<file path="src/rtl/types_pkg.sv">
// Shared types for the core/data-memory path.
package types_pkg;

  localparam int MEM_SIZE = 1024;

  typedef logic [31:0] word_t;
  typedef logic [$clog2(MEM_SIZE)-1:0] address_t;

  // Encoding 2'b11 is deliberately left out: it is an illegal request size.
  typedef enum logic [1:0] {
    SIZE_B = 2'b00,
    SIZE_H = 2'b01,
    SIZE_W = 2'b10
  } access_size_t;

endpackage

</file>
<file path="src/rtl/lsu_lane_align.sv">
// Lane steering for the load/store unit (little-endian).
// Extracts and extends a load lane, and merges new store data into a word.
module lsu_lane_align
  import types_pkg::*;
(
  input  word_t       word,
  input  logic [1:0]  off,
  input  logic [1:0]  size,
  input  logic        is_unsigned,
  input  word_t       new_data,
  output word_t       load_val,
  output word_t       merged
);

  word_t shifted;

  // Shift the addressed lane down to bit 0, then extend or merge by size.
  always_comb begin
    shifted  = word >> {off, 3'b000};
    load_val = word;
    merged   = new_data;
    case (size)
      SIZE_B: begin
        load_val = {{24{~is_unsigned & shifted[7]}}, shifted[7:0]};
        merged   = word;
        merged[{off, 3'b000} +: 8] = new_data[7:0];
      end
      SIZE_H: begin
        load_val = {{16{~is_unsigned & shifted[15]}}, shifted[15:0]};
        merged   = word;
        merged[{off[1], 4'b0000} +: 16] = new_data[15:0];
      end
      default: begin
        load_val = word;
        merged   = new_data;
      end
    endcase
  end

endmodule

</file>
<file path="src/rtl/load_store_unit.sv">
// Core-side initiator for the word-wide single-port data memory.
// Sub-word stores are done as read-modify-write since the memory has no byte strobes.
module load_store_unit
  import types_pkg::*;
#(
  parameter  int MEM_WORDS = MEM_SIZE,
  localparam int ADDR_W    = $clog2(MEM_WORDS)
) (
  input  logic              clk,
  input  logic              rst_n,
  input  logic              req_valid,
  output logic              req_ready,
  input  logic              req_write,
  input  logic [1:0]        req_size,
  input  logic              req_unsigned,
  input  logic [31:0]       req_addr,
  input  logic [31:0]       req_wdata,
  output logic              resp_valid,
  output logic [31:0]       resp_rdata,
  output logic              resp_err,
  output logic              mem_we,
  output logic [ADDR_W-1:0] mem_addr,
  output logic [31:0]       mem_wdata,
  input  logic [31:0]       mem_rdata
);

  typedef enum logic [2:0] {
    IDLE, LD_REQ, LD_CAP, ST_WR, RMW_RD, RMW_WR, RESP
  } lsu_state_t;

  lsu_state_t        state;
  logic [ADDR_W+1:0] addr_q;
  logic [1:0]        size_q;
  logic              unsigned_q;
  word_t             wdata_q;

  logic              req_err;
  word_t             load_val;
  word_t             merged;

  // Misaligned, illegal-size or out-of-range requests never touch memory.
  always_comb begin
    req_err = (req_size == 2'b11)
           || (req_size == SIZE_H && req_addr[0])
           || (req_size == SIZE_W && req_addr[1:0] != 2'b00)
           || ({2'b00, req_addr[31:2]} >= 32'(MEM_WORDS));
  end

  lsu_lane_align u_align (
    .word        (mem_rdata),
    .off         (addr_q[1:0]),
    .size        (size_q),
    .is_unsigned (unsigned_q),
    .new_data    (wdata_q),
    .load_val    (load_val),
    .merged      (merged)
  );

  // Request sequencing: capture at accept, walk the access, pulse RESP.
  always_ff @(posedge clk or negedge rst_n) begin
    if (!rst_n) begin
      state      <= IDLE;
      addr_q     <= '0;
      size_q     <= '0;
      unsigned_q <= 1'b0;
      wdata_q    <= '0;
      resp_rdata <= '0;
      resp_err   <= 1'b0;
    end else begin
      case (state)
        IDLE: if (req_valid) begin
          addr_q     <= req_addr[ADDR_W+1:0];
          size_q     <= req_size;
          unsigned_q <= req_unsigned;
          wdata_q    <= req_wdata;
          resp_rdata <= '0;
          resp_err   <= req_err;
          if (req_err)              state <= RESP;
          else if (!req_write)      state <= LD_REQ;
          else if (req_size == SIZE_W) state <= ST_WR;
          else                      state <= RMW_RD;
        end
        LD_REQ: state <= LD_CAP;
        LD_CAP: begin
          resp_rdata <= load_val;
          state      <= RESP;
        end
        ST_WR:  state <= RESP;
        RMW_RD: state <= RMW_WR;
        RMW_WR: state <= RESP;
        RESP:   state <= IDLE;
        default: state <= IDLE;
      endcase
    end
  end

  // Write enable and data follow the state, so reset kills a write at once.
  always_comb begin
    mem_we    = (state == ST_WR) || (state == RMW_WR);
    mem_wdata = '0;
    if (state == ST_WR)  mem_wdata = wdata_q;
    if (state == RMW_WR) mem_wdata = merged;
  end

  assign mem_addr   = addr_q[ADDR_W+1:2];
  assign req_ready  = (state == IDLE);
  assign resp_valid = (state == RESP);

endmodule

</file>
<file path="config.mk">
export PLATFORM = asap7
export DESIGN_NAME = load_store_unit
export DESIGN_NICKNAME = d
export VERILOG_FILES = /design/src/rtl/types_pkg.sv /design/src/rtl/lsu_lane_align.sv /design/src/rtl/load_store_unit.sv
export SDC_FILE = /design/constraint.sdc
export NUM_CORES = 1
export LEC_CHECK = 0
export ABC_CLOCK_PERIOD_IN_PS = 220
export BUFFER_PORTS_ARGS = -buffer_cell BUFx4_ASAP7_75t_R
export CORE_ASPECT_RATIO = 0.8
export CORE_MARGIN = 1
export CORE_UTILIZATION = 29
export CORNER = BC
export DETAILED_ROUTE_END_ITERATION = 8
export GPL_TIMING_DRIVEN = 0
export RECOVER_POWER = 25
export SLEW_MARGIN = 20
export SYNTH_ARGS = -nofsm -noshare
export SYNTH_HDL_FRONTEND = slang
export SYNTH_HIERARCHICAL = 1
export SYNTH_MINIMUM_KEEP_SIZE = 0
export SYNTH_SLANG_ARGS = --single-unit
</file>
<file path="constraint.sdc">
# times in ps, capacitances in fF
create_clock -name clk -period 220 [get_ports clk]
set_input_delay 11 -clock clk [delete_from_list [all_inputs] [get_ports clk]]
set_output_delay 11 -clock clk [all_outputs]
set_load 2 [all_outputs]
</file>
==> impl_metrics.csv, run 1 <==
group,metric,value,unit
logic_synthesis,yosys_warnings,33,
cells_and_area,filler_cell_count,1576,
worst_hold_path,timing.hold.worst_endpoint,"wdata_q[26]$_DFFE_PN0P_",
logic_synthesis,yosys.area_share.xor_xnor,0.183,%
logic_synthesis,synth_simple_gate_area_share,14.3,%
floorplanning,die_height,17.6,um
status,result_of_the_run,"complete, but fails checks",
status,violations,"setup timing",
place,post-place-ws,-25.7,ps
drt,drc_errors,0,
setup_path,critical_path.reg2reg.endpoint,"resp_rdata[20]$_DFFE_PN0P_",
clock_tree,cts_tree,"done",
cells_and_area,final_layout_size_suffix_gt1_share,56.3,%
clock_tree,numCtsBuffers,9,
clock_tree,cts_h_tree_lvls,3,
worst_hold_path,hold_path_startpoint,"req_wdata[26]",
grt,maximum_number_of_pins_on_one_net_before_global_route_repair,84,
setup_path,worst_r2r_path_depth,10,
floorplanning,floorplan.initialDensity,29.4,%
logic_synthesis,netlist-cell-type-count,32,
clock_tree,clkTransAtPathRegs,21,ps
logic_synthesis,postSynthCellCount,677,
clock_tree,cts_root_buf,"BUFx4",
pwr,total_power_divided_by_cell_area,42100,nW/um2
clock_tree,clockBufferDepth,2,
sta,hold_viol,0,
cells_and_area,most-common-layout-cells,"BUFx2, BUFx4, AO21x1, INVx1",
sta,slew-limit-headroom,7.99,%
setup_path,register_to_register_setup_slack,-5,ps
floorplanning,die_area,377,um2
drt,dr.pass1.iters,4,
logic_synthesis,ys_seq_elements,83,
logic_synthesis,post_synthesis_average_cell_area,0.130,um2
place,dpl_cell_area,113,um2
setup_path,peak_fanout_along_the_critical_path,8,
sta,final.hold.worst_slack,2.38,ps
floorplanning,rows,57,
sta,grt_setup_unrepaired,"true",
grt,grt_first_pass_wirelength,4320,um
drt,viasPerCell,6.72,
cells_and_area,layout.nets,1239,
place,place_hpwl,2210,um
cells_and_area,final_common_cell,"BUFx2",
drt,routed_m2_length,1210,um
logic_synthesis,combinational_family_with_the_most_area_after_synthesis,"compound AO/OA/AOI/OAI gates",
logic_synthesis,synthAdderAreaFrac,0,%
clock_tree,tritoncts_num_sinks,83,
setup_path,endpoint_kind,"output pin",
floorplanning,core_footprint,298,um2
grt,global_route.usage.total,9.37,%
logic_synthesis,synth-compound-area-share,37.4,%
run,drv_cap,0,
cells_and_area,area_growth_syn_to_layout,51.7,%
drt,num_vias,8435,
sta,worst_tran_pin_value,294,ps
grt,grt-ovfl-total,0,
pwr,worst_ir_drop_vdd,0.0120,V
pwr,leakage,0.0763,uW
drt,m3_wirelength,1270,um
sta,final.setup.tns,-1194,ps
worst_hold_path,worstHoldPathCells,4,
drt,detail_route.wirelength,2920,um
logic_synthesis,synthesis.area,87.9,um2
floorplanning,die_w,21.5,um
setup_path,cp.arrival,250,ps
logic_synthesis,ys_seq_area_share,35.8,%
setup_path,crit_path_class,"reg -> out",
setup_path,timing.critical_path.required,209,ps
place,gpl.final_weighted_congestion,0.591,
cells_and_area,antenna_cells,0,
worst_hold_path,hp-class,"in -> reg",
sta,timing.final.max_slew_violations,0,
sta,report.final.setup_viol,47,
sta,timing.clock.skew,4.02,ps
sta,fin_ws,-40.8,ps
cells_and_area,finish.instance_area,133,um2
drt,antenna_violating_nets_post_route,0,
place,io_buffers,180,
drt,routed_wire_length_per_instance,2.33,um
drt,m4_wirelength,369,um
sta,period_share,119,%
sta,achievable-frequency,3830,MHz
cells_and_area,finish.utilization,44.7,%
clock_tree,clock_latency,50,ps
setup_path,worst_r2r_start,"addr_q[0]$_DFFE_PN0P_",
drt,detail_route.iter0.violations,189,
grt,vias_in_the_first_global_route,7782,
setup_path,critPathLaunchType,"flop",
floorplanning,io_pins,181,
sta,final_period_minus_worst_setup_slack,261,ps
-- registers in the layout (all words and copies together), names as in the netlist --
signal      flops
resp_rdata     32
size_q          2
addr_q         12
resp_err        1
wdata_q        32
unsigned_q      1
state           3
-- how the worst max path moves through the flow --
stage	slack [ps]	from	depth (start not counted)	endpoint
after global placement	-26	size_q[1]$_DFFE_PN0P_	7	mem_wdata[11]
after CTS	-43	addr_q[1]$_DFFE_PN0P_	9	mem_wdata[11]
final	-41	addr_q[1]$_DFFE_PN0P_	9	mem_wdata[14]
after detailed placement	-26	size_q[1]$_DFFE_PN0P_	7	mem_wdata[8]
after global routing	-48	addr_q[0]$_DFFE_PN0P_	9	mem_wdata[23]
after floorplan	15	addr_q[1]$_DFFE_PN0P_	8	mem_wdata[20]
-- through the flow --
| step | power, uW | instances |
|---|---|---|
| 3_3_place_gp | 4650 | 1053 |
| 4_1_cts | 5490 | 1227 |
| 3_5_place_dp | 4660 | 1053 |
| 2_1_floorplan | 3860 | 759 |
| 6_report | 5610 | 1255 |
| 5_1_grt | 5810 | 1255 |
-- kinds of logic after synthesis --
| group | Yosys count |
|---|---|
| other cells | 1 |
| compound gates | 294 |
| buf+inv | 158 |
| flops | 83 |
| simple gates | 140 |
| xor+xnor | 1 |
-- power by group --
part | internal (uW) | switching [uW]
Sequential | 1000 | 234
Combinational | 2260 | 1720
Clock | 192 | 203
-- worst max-delay path: stages, from the launching register on --
cell         delay (ps)
DFFASRHQNx1          48
INVx2                 9
BUFx6f               17
INVx5                 8
AO21x2               19
BUFx6f               15
NOR2x2               13
AO222x2              31
AO22x2               22
BUFx6f               14
-- final cells by class --
cell class	count	area (um2)	area share, %
Buffer	65	8.27	6.20
Clock buffer	13	1.63	1.23
Clock inverter	3	0.219	0.164
Inverter	92	4.18	3.14
Multi-Input combinational cell	435	46.6	34.9
Sequential cell	83	31.5	23.6
Tap cell	114	3.32	2.49
Tie cell	83	3.63	2.72
Timing Repair Buffer	367	34.0	25.5
-- synthesized netlist by cell type, drive strengths merged --
cell type | count | area share, %
AND2 | 38 | 3.8
AND3 | 32 | 3.2
AO21 | 134 | 14
AO211 | 2 | 0.53
AO22 | 54 | 8.1
AO221 | 1 | 0.17
AO222 | 24 | 4.8
AOI21 | 1 | 0.13
AOI22 | 1 | 0.17
BUF | 66 | 7.7
DFFASRHQN | 83 | 36
INV | 92 | 4.6
NAND2 | 5 | 0.50
NOR2 | 50 | 5.0
OA21 | 42 | 4.9
OA211 | 1 | 0.13
OAI21 | 33 | 4.4
OAI22 | 1 | 0.17
OR3 | 6 | 0.60
OR4 | 7 | 0.81
OR5 | 2 | 0.27
TIEHI | 1 | 0.050
XOR2 | 1 | 0.18
-- routing by layer --
| metal | share of wire (%) | GRT usage, % | up-vias |
|---|---|---|---|
| M2 | 41 | 23.6 | 4573 |
| M5 | 2.5 | 1.75 | 0 |
| M6 | 0 | 0 | 0 |
| M7 | 0 | 0 | - |
| M1 | - | - | 3195 |
| M4 | 13 | 3.72 | 88 |
| M3 | 43 | 17.0 | 579 |
-- what timing repair did --
action | CTS | global route
cloned | 3 | 2
endpoints found under the setup margin | 52 | 51
resized for setup | 133 | 36
hold endpoints to repair | 124 | 24
pin swaps | 42 | 26
setup buffers | 15 | 8
hold buffers | 141 | 19
Power figures use the tool's default switching activity.
==> inputs of run 2 (changes only) <==
--- a/config.mk
+++ b/config.mk
@@ -14,6 +14,7 @@
 export DETAILED_ROUTE_END_ITERATION = 8
 export GPL_TIMING_DRIVEN = 0
 export RECOVER_POWER = 25
+export REMOVE_ABC_BUFFERS = 1
 export SLEW_MARGIN = 20
 export SYNTH_ARGS = -nofsm -noshare
 export SYNTH_HDL_FRONTEND = slang
==> impl_metrics.csv, run 2 (synthesis gave the netlist of run 1 again) <==
group,metric,value,unit
floorplanning,rows,57,
drt,routed_wire_length_per_instance,2.36,um
drt,dr.pass1.iters,4,
pwr,worst_ir_drop_vdd,0.00710,V
floorplanning,die_w,21.5,um
sta,hold_viol,0,
floorplanning,io_pins,181,
grt,vias_in_the_first_global_route,7509,
clock_tree,cts_h_tree_lvls,3,
sta,achievable-frequency,3890,MHz
sta,fin_ws,-37.3,ps
drt,viasPerCell,6.77,
grt,grt_first_pass_wirelength,4080,um
setup_path,critPathSlowestCell,"DFFASRHQNx1",
clock_tree,clkTransAtPathRegs,22,ps
clock_tree,cts_tree,"done",
grt,maximum_number_of_pins_on_one_net_before_global_route_repair,84,
sta,timing.clock.skew,4.46,ps
sta,worst_tran_pin_value,321,ps
setup_path,endpoint_kind,"output pin",
setup_path,setup.worst_path.start,"addr_q[1]$_DFFE_PN0P_",
cells_and_area,most-common-layout-cells,"BUFx4, BUFx2, AO21x1, INVx1",
clock_tree,clockBufferDepth,2,
sta,grt_setup_unrepaired,"true",
cells_and_area,antenna_cells,0,
setup_path,peak_fanout_along_the_critical_path,8,
drt,antenna_violating_nets_post_route,0,
setup_path,critical-path-max-stage-delay,60,ps
setup_path,critPathLaunchType,"flop",
place,dpl_cell_area,107,um2
floorplanning,die_height,17.6,um
setup_path,crit_path_cell_trace,"INVx5 > BUFx6f > NAND2x2 > AO21x1 > AO222x2 > AO22x1 > BUFx4",
sta,period_share,117,%
clock_tree,clock_latency,50,ps
setup_path,crit_path_class,"reg -> out",
sta,slew-limit-headroom,-0.326,%
cells_and_area,finish.utilization,43.0,%
cells_and_area,largest_registers,"resp_rdata x32, wdata_q x32, addr_q x12",
drt,detail_route.wirelength,2880,um
drt,detail_route.iter0.violations,222,
drt,num_vias,8277,
clock_tree,cts_root_buf,"BUFx4",
sta,report.final.setup_viol,37,
drt,drc_errors,0,
pwr,total_power_divided_by_cell_area,41300,nW/um2
cells_and_area,final_layout_size_suffix_gt1_share,53.4,%
setup_path,worst_path_dominant_cell_family,"compound AO/OA/AOI/OAI gates",
run,drv_cap,0,
sta,final_period_minus_worst_setup_slack,257,ps
setup_path,worst-path-buf-inv,3,
clock_tree,tritoncts_num_sinks,83,
clock_tree,numCtsBuffers,9,
status,result_of_the_run,"complete, but fails checks",
grt,global_route.usage.total,8.77,%
setup_path,cp_num_cells,7,
floorplanning,die_area,377,um2
setup_path,timing.critical_path.required,209,ps
pwr,leakage,0.0701,uW
status,violations,"slew limit, setup timing",
cells_and_area,final_common_cell,"BUFx4",
setup_path,critPathCapture,"mem_wdata[31]",
setup_path,cp.arrival,246,ps
sta,timing.final.max_slew_violations,4,
floorplanning,core_footprint,298,um2
place,place_hpwl,1800,um
setup_path,worst_r2r_start,"addr_q[1]$_DFFE_PN0P_",
cells_and_area,finish.instance_area,128,um2
place,post-place-ws,-179,ps
worst_hold_path,hp-class,"in -> reg",
setup_path,worst_r2r_path_depth,9,
place,gpl.final_weighted_congestion,0.550,
cells_and_area,area_growth_syn_to_layout,45.9,%
setup_path,critical_path.reg2reg.endpoint,"resp_rdata[14]$_DFFE_PN0P_",
place,io_buffers,180,
cells_and_area,layout.nets,1207,
floorplanning,floorplan.initialDensity,29.4,%
grt,grt-ovfl-total,0,
setup_path,register_to_register_setup_slack,-2,ps
run 2: changes by cell type in the layout (fill, tap and decap cells not counted), moves of 5 or more:
cell / change
BUFx4f: +11
AO22x2: -22
BUFx6f: -35
BUFx2: -33
BUFx3: +15
BUFx4: +5
AO22x1: +22
BUFx12f: -9
run 2: power by group:
group          leakage, uW  internal (uW)  total (uW)  switching (uW)
Combinational       0.0593           2020        3710            1680
Sequential         0.00965           1000        1240             235
Clock              0.00111            135         345             210
run 2: worst min-delay path by stage:
stage | slack [ps] | depth (start not counted) | endpoint | from
4_1_cts | 0.08 | 4 | wdata_q[1]$_DFFE_PN0P_ | req_wdata[1]
5_1_grt | 0.03 | 4 | wdata_q[0]$_DFFE_PN0P_ | req_wdata[0]
3_3_place_gp | 31 | 2 | addr_q[3]$_DFFE_PN0P_ | req_addr[3]
3_5_place_dp | 32 | 2 | wdata_q[7]$_DFFE_PN0P_ | req_wdata[7]
6_report | 3 | 4 | wdata_q[31]$_DFFE_PN0P_ | req_wdata[31]
2_1_floorplan | -6 | 0 | addr_q[0]$_DFFE_PN0P_ | rst_n
run 2: repair_timing:
action	in CTS	in global routing
setup buffers	29	19
resized for setup	97	27
hold endpoints to repair	125	8
endpoints found under the setup margin	112	103
hold buffers	145	8
pin swaps	29	29
cloned	12	5
run 2: layout make-up:
type | instances | area [um2]
Clock buffer | 11 | 1.17
Clock inverter | 4 | 0.321
Fill cell | 1606 | 170
Inverter | 92 | 4.72
Multi-Input combinational cell | 441 | 47.2
Sequential cell | 83 | 31.5
Tap cell | 114 | 3.32
Tie cell | 83 | 3.63
Timing Repair Buffer | 384 | 35.5
Timing Repair inverter | 10 | 0.904
run 2: per-layer routing:
| metal | wire length (um) | GRT usage, % | share of wire (%) | vias up |
|---|---|---|---|---|
| M1 | - | - | - | 3138 |
| M2 | 1140 | 20.3 | 40 | 4433 |
| M3 | 1330 | 17.1 | 46 | 556 |
| M4 | 250 | 2.31 | 8.7 | 150 |
| M5 | 156 | 3.23 | 5.4 | 0 |
| M6 | 0 | 0 | 0 | 0 |
| M7 | 0 | 0 | 0 | - |
run 2: metrics by stage:
| stage | power (uW) | TNS, ps | cells | hold WS (ps) |
|---|---|---|---|---|
| final | 5290 | -1046 | 1222 | 2.72 |
| after detailed placement | 4430 | -12323 | 989 | 31.5 |
| after global routing | 5480 | -1318 | 1222 | 0.0317 |
| after CTS | 5130 | -1050 | 1190 | 0.0774 |
| after global placement | 4480 | -12369 | 987 | 31.3 |
| after floorplan | 3730 | -6290 | 693 | -5.90 |
run 2: worst reg2reg max path, stage by stage, from the launching register on:
cell	delay (ps)
DFFASRHQNx1	59
BUFx6f	21
BUFx6f	17
INVx6	7
OR3x1	20
INVx1	6
AO221x2	29
AO21x1	17
OA21x2	16
OA21x2	16
==> inputs of run 3 (changes only) <==
--- a/config.mk
+++ b/config.mk
@@ -6,12 +6,12 @@
 export NUM_CORES = 1
 export LEC_CHECK = 0
 export ABC_CLOCK_PERIOD_IN_PS = 220
-export BUFFER_PORTS_ARGS = -buffer_cell BUFx4_ASAP7_75t_R
 export CORE_ASPECT_RATIO = 0.8
 export CORE_MARGIN = 1
 export CORE_UTILIZATION = 29
 export CORNER = BC
 export DETAILED_ROUTE_END_ITERATION = 8
+export DONT_BUFFER_PORTS = 1
 export GPL_TIMING_DRIVEN = 0
 export RECOVER_POWER = 25
 export REMOVE_ABC_BUFFERS = 1
==> constraint.sdc (replaced) <==
# times in ps, capacitances in fF
create_clock -name clk -period 220 [get_ports clk]
set_input_delay 11 -clock clk [delete_from_list [all_inputs] [get_ports clk]]
set_output_delay 11 -clock clk [all_outputs]
set_load 5 [all_outputs]
==> impl_metrics.csv, run 3 (synthesis gave the netlist of run 1 again) <==
group,metric,value,unit
cells_and_area,regArea,31.5,um2
status,result_of_the_run,"complete, but fails checks",
sta,achievable-frequency,4020,MHz
place,io_buffers,0,
clock_tree,numCtsBuffers,9,
setup_path,register_to_register_setup_slack,-3,ps
grt,maximum_number_of_pins_on_one_net_before_global_route_repair,84,
setup_path,worst_r2r_start,"addr_q[1]$_DFFE_PN0P_",
drt,detail_route.iter0.violations,233,
setup_path,critPathLaunchType,"flop",
cells_and_area,final_layout_size_suffix_gt1_share,52.3,%
drt,dr.pass1.iters,5,
floorplanning,rows,57,
floorplanning,io_pins,181,
setup_path,critical-path-max-stage-delay,57,ps
clock_tree,clockBufferDepth,2,
place,placed_cells,811,
pwr,sequentialPowerShare,24.0,%
sta,timing.final.max_slew_violations,0,
setup_path,setup.worst_path.start,"addr_q[1]$_DFFE_PN0P_",
grt,grt-ovfl-total,0,
setup_path,critical_path.reg2reg.endpoint,"resp_rdata[20]$_DFFE_PN0P_",
drt,num_vias,8024,
drt,viasPerCell,7.00,
drt,routed_wire_length_per_instance,2.72,um
cells_and_area,antenna_cells,0,
clock_tree,cts_h_tree_lvls,3,
setup_path,timing.critical_path.required,209,ps
setup_path,cp_num_cells,6,
drt,detail_route.wirelength,3120,um
place,gpl.final_weighted_congestion,0.561,
cells_and_area,most-common-layout-cells,"BUFx2, AO21x1, INVx1, DFFASRHQNx1, TIEHIx1",
cells_and_area,largest_registers,"resp_rdata x32, wdata_q x32, addr_q x12",
sta,fin_ws,-28.8,ps
floorplanning,die_w,21.5,um
setup_path,critPathSlowestCell,"DFFASRHQNx1",
drt,routed_m2_length,1200,um
floorplanning,floorplan.initialDensity,29.4,%
pwr,worst_ir_drop_vdd,0.00720,V
clock_tree,cts_tree,"done",
sta,timing.clock.skew,3.81,ps
sta,report.final.setup_viol,43,
pwr,total_power_divided_by_cell_area,43900,nW/um2
cells_and_area,finish.utilization,39.4,%
cells_and_area,final_common_cell,"BUFx2",
cells_and_area,layout.nets,1131,
clock_tree,clock_latency,49,ps
run,drv_cap,0,
pwr,pwr-share-comb,68.6,%
pwr,netSwitchingFraction,44.6,%
setup_path,critPathCapture,"mem_wdata[16]",
drt,antenna_violating_nets_post_route,0,
clock_tree,cts_root_buf,"BUFx4",
pwr,switching_power,2300,uW
setup_path,peak_fanout_along_the_critical_path,8,
clock_tree,clkTransAtPathRegs,21,ps
setup_path,crit_path_cell_trace,"INVx5 > BUFx3 > NAND2x2 > AO21x1 > AO222x2 > AO22x2",
drt,drc_errors,0,
sta,slew-limit-headroom,7.24,%
setup_path,crit_path_class,"reg -> out",
drt,m3_wirelength,1490,um
sta,final_period_minus_worst_setup_slack,249,ps
cells_and_area,multi_input_area,47.2,um2
sta,final.setup.tns,-863,ps
floorplanning,die_area,377,um2
sta,grt_setup_unrepaired,"true",
place,place_hpwl,1790,um
grt,vias_in_the_first_global_route,6914,
pwr,leakage,0.0603,uW
pwr,internal-power,2860,uW
setup_path,cp.arrival,238,ps
pwr,power.share.clock,7.3,%
pwr,design_power_total,5160,uW
floorplanning,core_footprint,298,um2
cells_and_area,filler_cell_count,1543,
setup_path,endpoint_kind,"output pin",
floorplanning,die_height,17.6,um
drt,m4_wirelength,272,um
grt,grt_first_pass_wirelength,4120,um
grt,global_route.usage.total,9.04,%
sta,worst_tran_pin_value,297,ps
setup_path,worst-path-buf-inv,2,
worst_hold_path,hp-class,"in -> reg",
cells_and_area,fin_cells,1147,
status,violations,"setup timing",
sta,period_share,113,%
place,dpl_cell_area,89.3,um2
sta,hold_viol,0,
clock_tree,tritoncts_num_sinks,83,
cells_and_area,area_growth_syn_to_layout,33.9,%
cells_and_area,finish.instance_area,118,um2
setup_path,worst_r2r_path_depth,9,
setup_path,worst_path_dominant_cell_family,"compound AO/OA/AOI/OAI gates",
==> run 3: changes by cell type in the layout (fill, tap and decap cells not counted), sizes merged <==
cell and delta:
CKINVDC -1, OR3 -1, BUF -69, AO21 -1, AND2 -1, INV -2
==> run 3: final cells by class <==
type | instances | share of cell area [%]
multi-input combinational | 438 | 40.1
sequential | 83 | 26.8
timing repair buffer | 313 | 21.3
inverter | 92 | 3.83
tie | 83 | 3.09
tap | 114 | 2.83
clock buffer | 13 | 1.25
timing repair inverter | 8 | 0.595
clock inverter | 3 | 0.211
==> run 3: how the worst min path moves through the flow <==
stage	from	to	slack, ps	cells past startpoint
3_3_place_gp	rst_n	wdata_q[23]$_DFFE_PN0P_	2	0
5_1_grt	mem_rdata[2]	resp_rdata[2]$_DFFE_PN0P_	0.08	4
4_1_cts	req_wdata[12]	wdata_q[12]$_DFFE_PN0P_	-26	2
3_5_place_dp	rst_n	state[1]$_DFFE_PN0P_	2	0
6_report	mem_rdata[18]	resp_rdata[18]$_DFFE_PN0P_	2	4
2_1_floorplan	rst_n	addr_q[0]$_DFFE_PN0P_	-6	0
==> run 3: what timing repair did <==
action / CTS / global route
hold endpoints to repair: 166 / 73
setup endpoints to repair: 106 / 103
setup buffers: 24 / 2
cloned: 11 / 8
pin swaps: 12 / 5
hold buffers: 175 / 101
==> run 3: routing by layer <==
metal,part of all wire [%],track usage [%]
M7,0,0
M5,5.1,3.46
M6,0,0
M3,48,17.9
M2,38,20.2
M4,8.7,2.74
==> run 3: tightest hold or removal path, stage by stage <==
cell	delay (ps)
BUFx2	11
BUFx2	14
AO21x1	14
OA21x2	16
==> run 3: per-stage QoR <==
| step | hold WS (ps) | setup slack, ps |
|---|---|---|
| final | 2.15 | -28.8 |
| after global routing | 0.0834 | -36.1 |
| after CTS | -25.8 | -30.3 |
| after detailed placement | 1.95 | -176 |
| after global placement | 1.97 | -176 |
| after floorplan | -5.90 | -101 |
==> run 3: power by group through the flow <==
stage / sequential [uW] / clock, uW / combinational, uW
3_5_place_dp: 1250 / 0 / 2960
3_3_place_gp: 1250 / 0 / 3020
5_1_grt: 1260 / 397 / 3680
2_1_floorplan: 1220 / 0 / 2740
4_1_cts: 1240 / 385 / 3420
6_report: 1240 / 379 / 3540
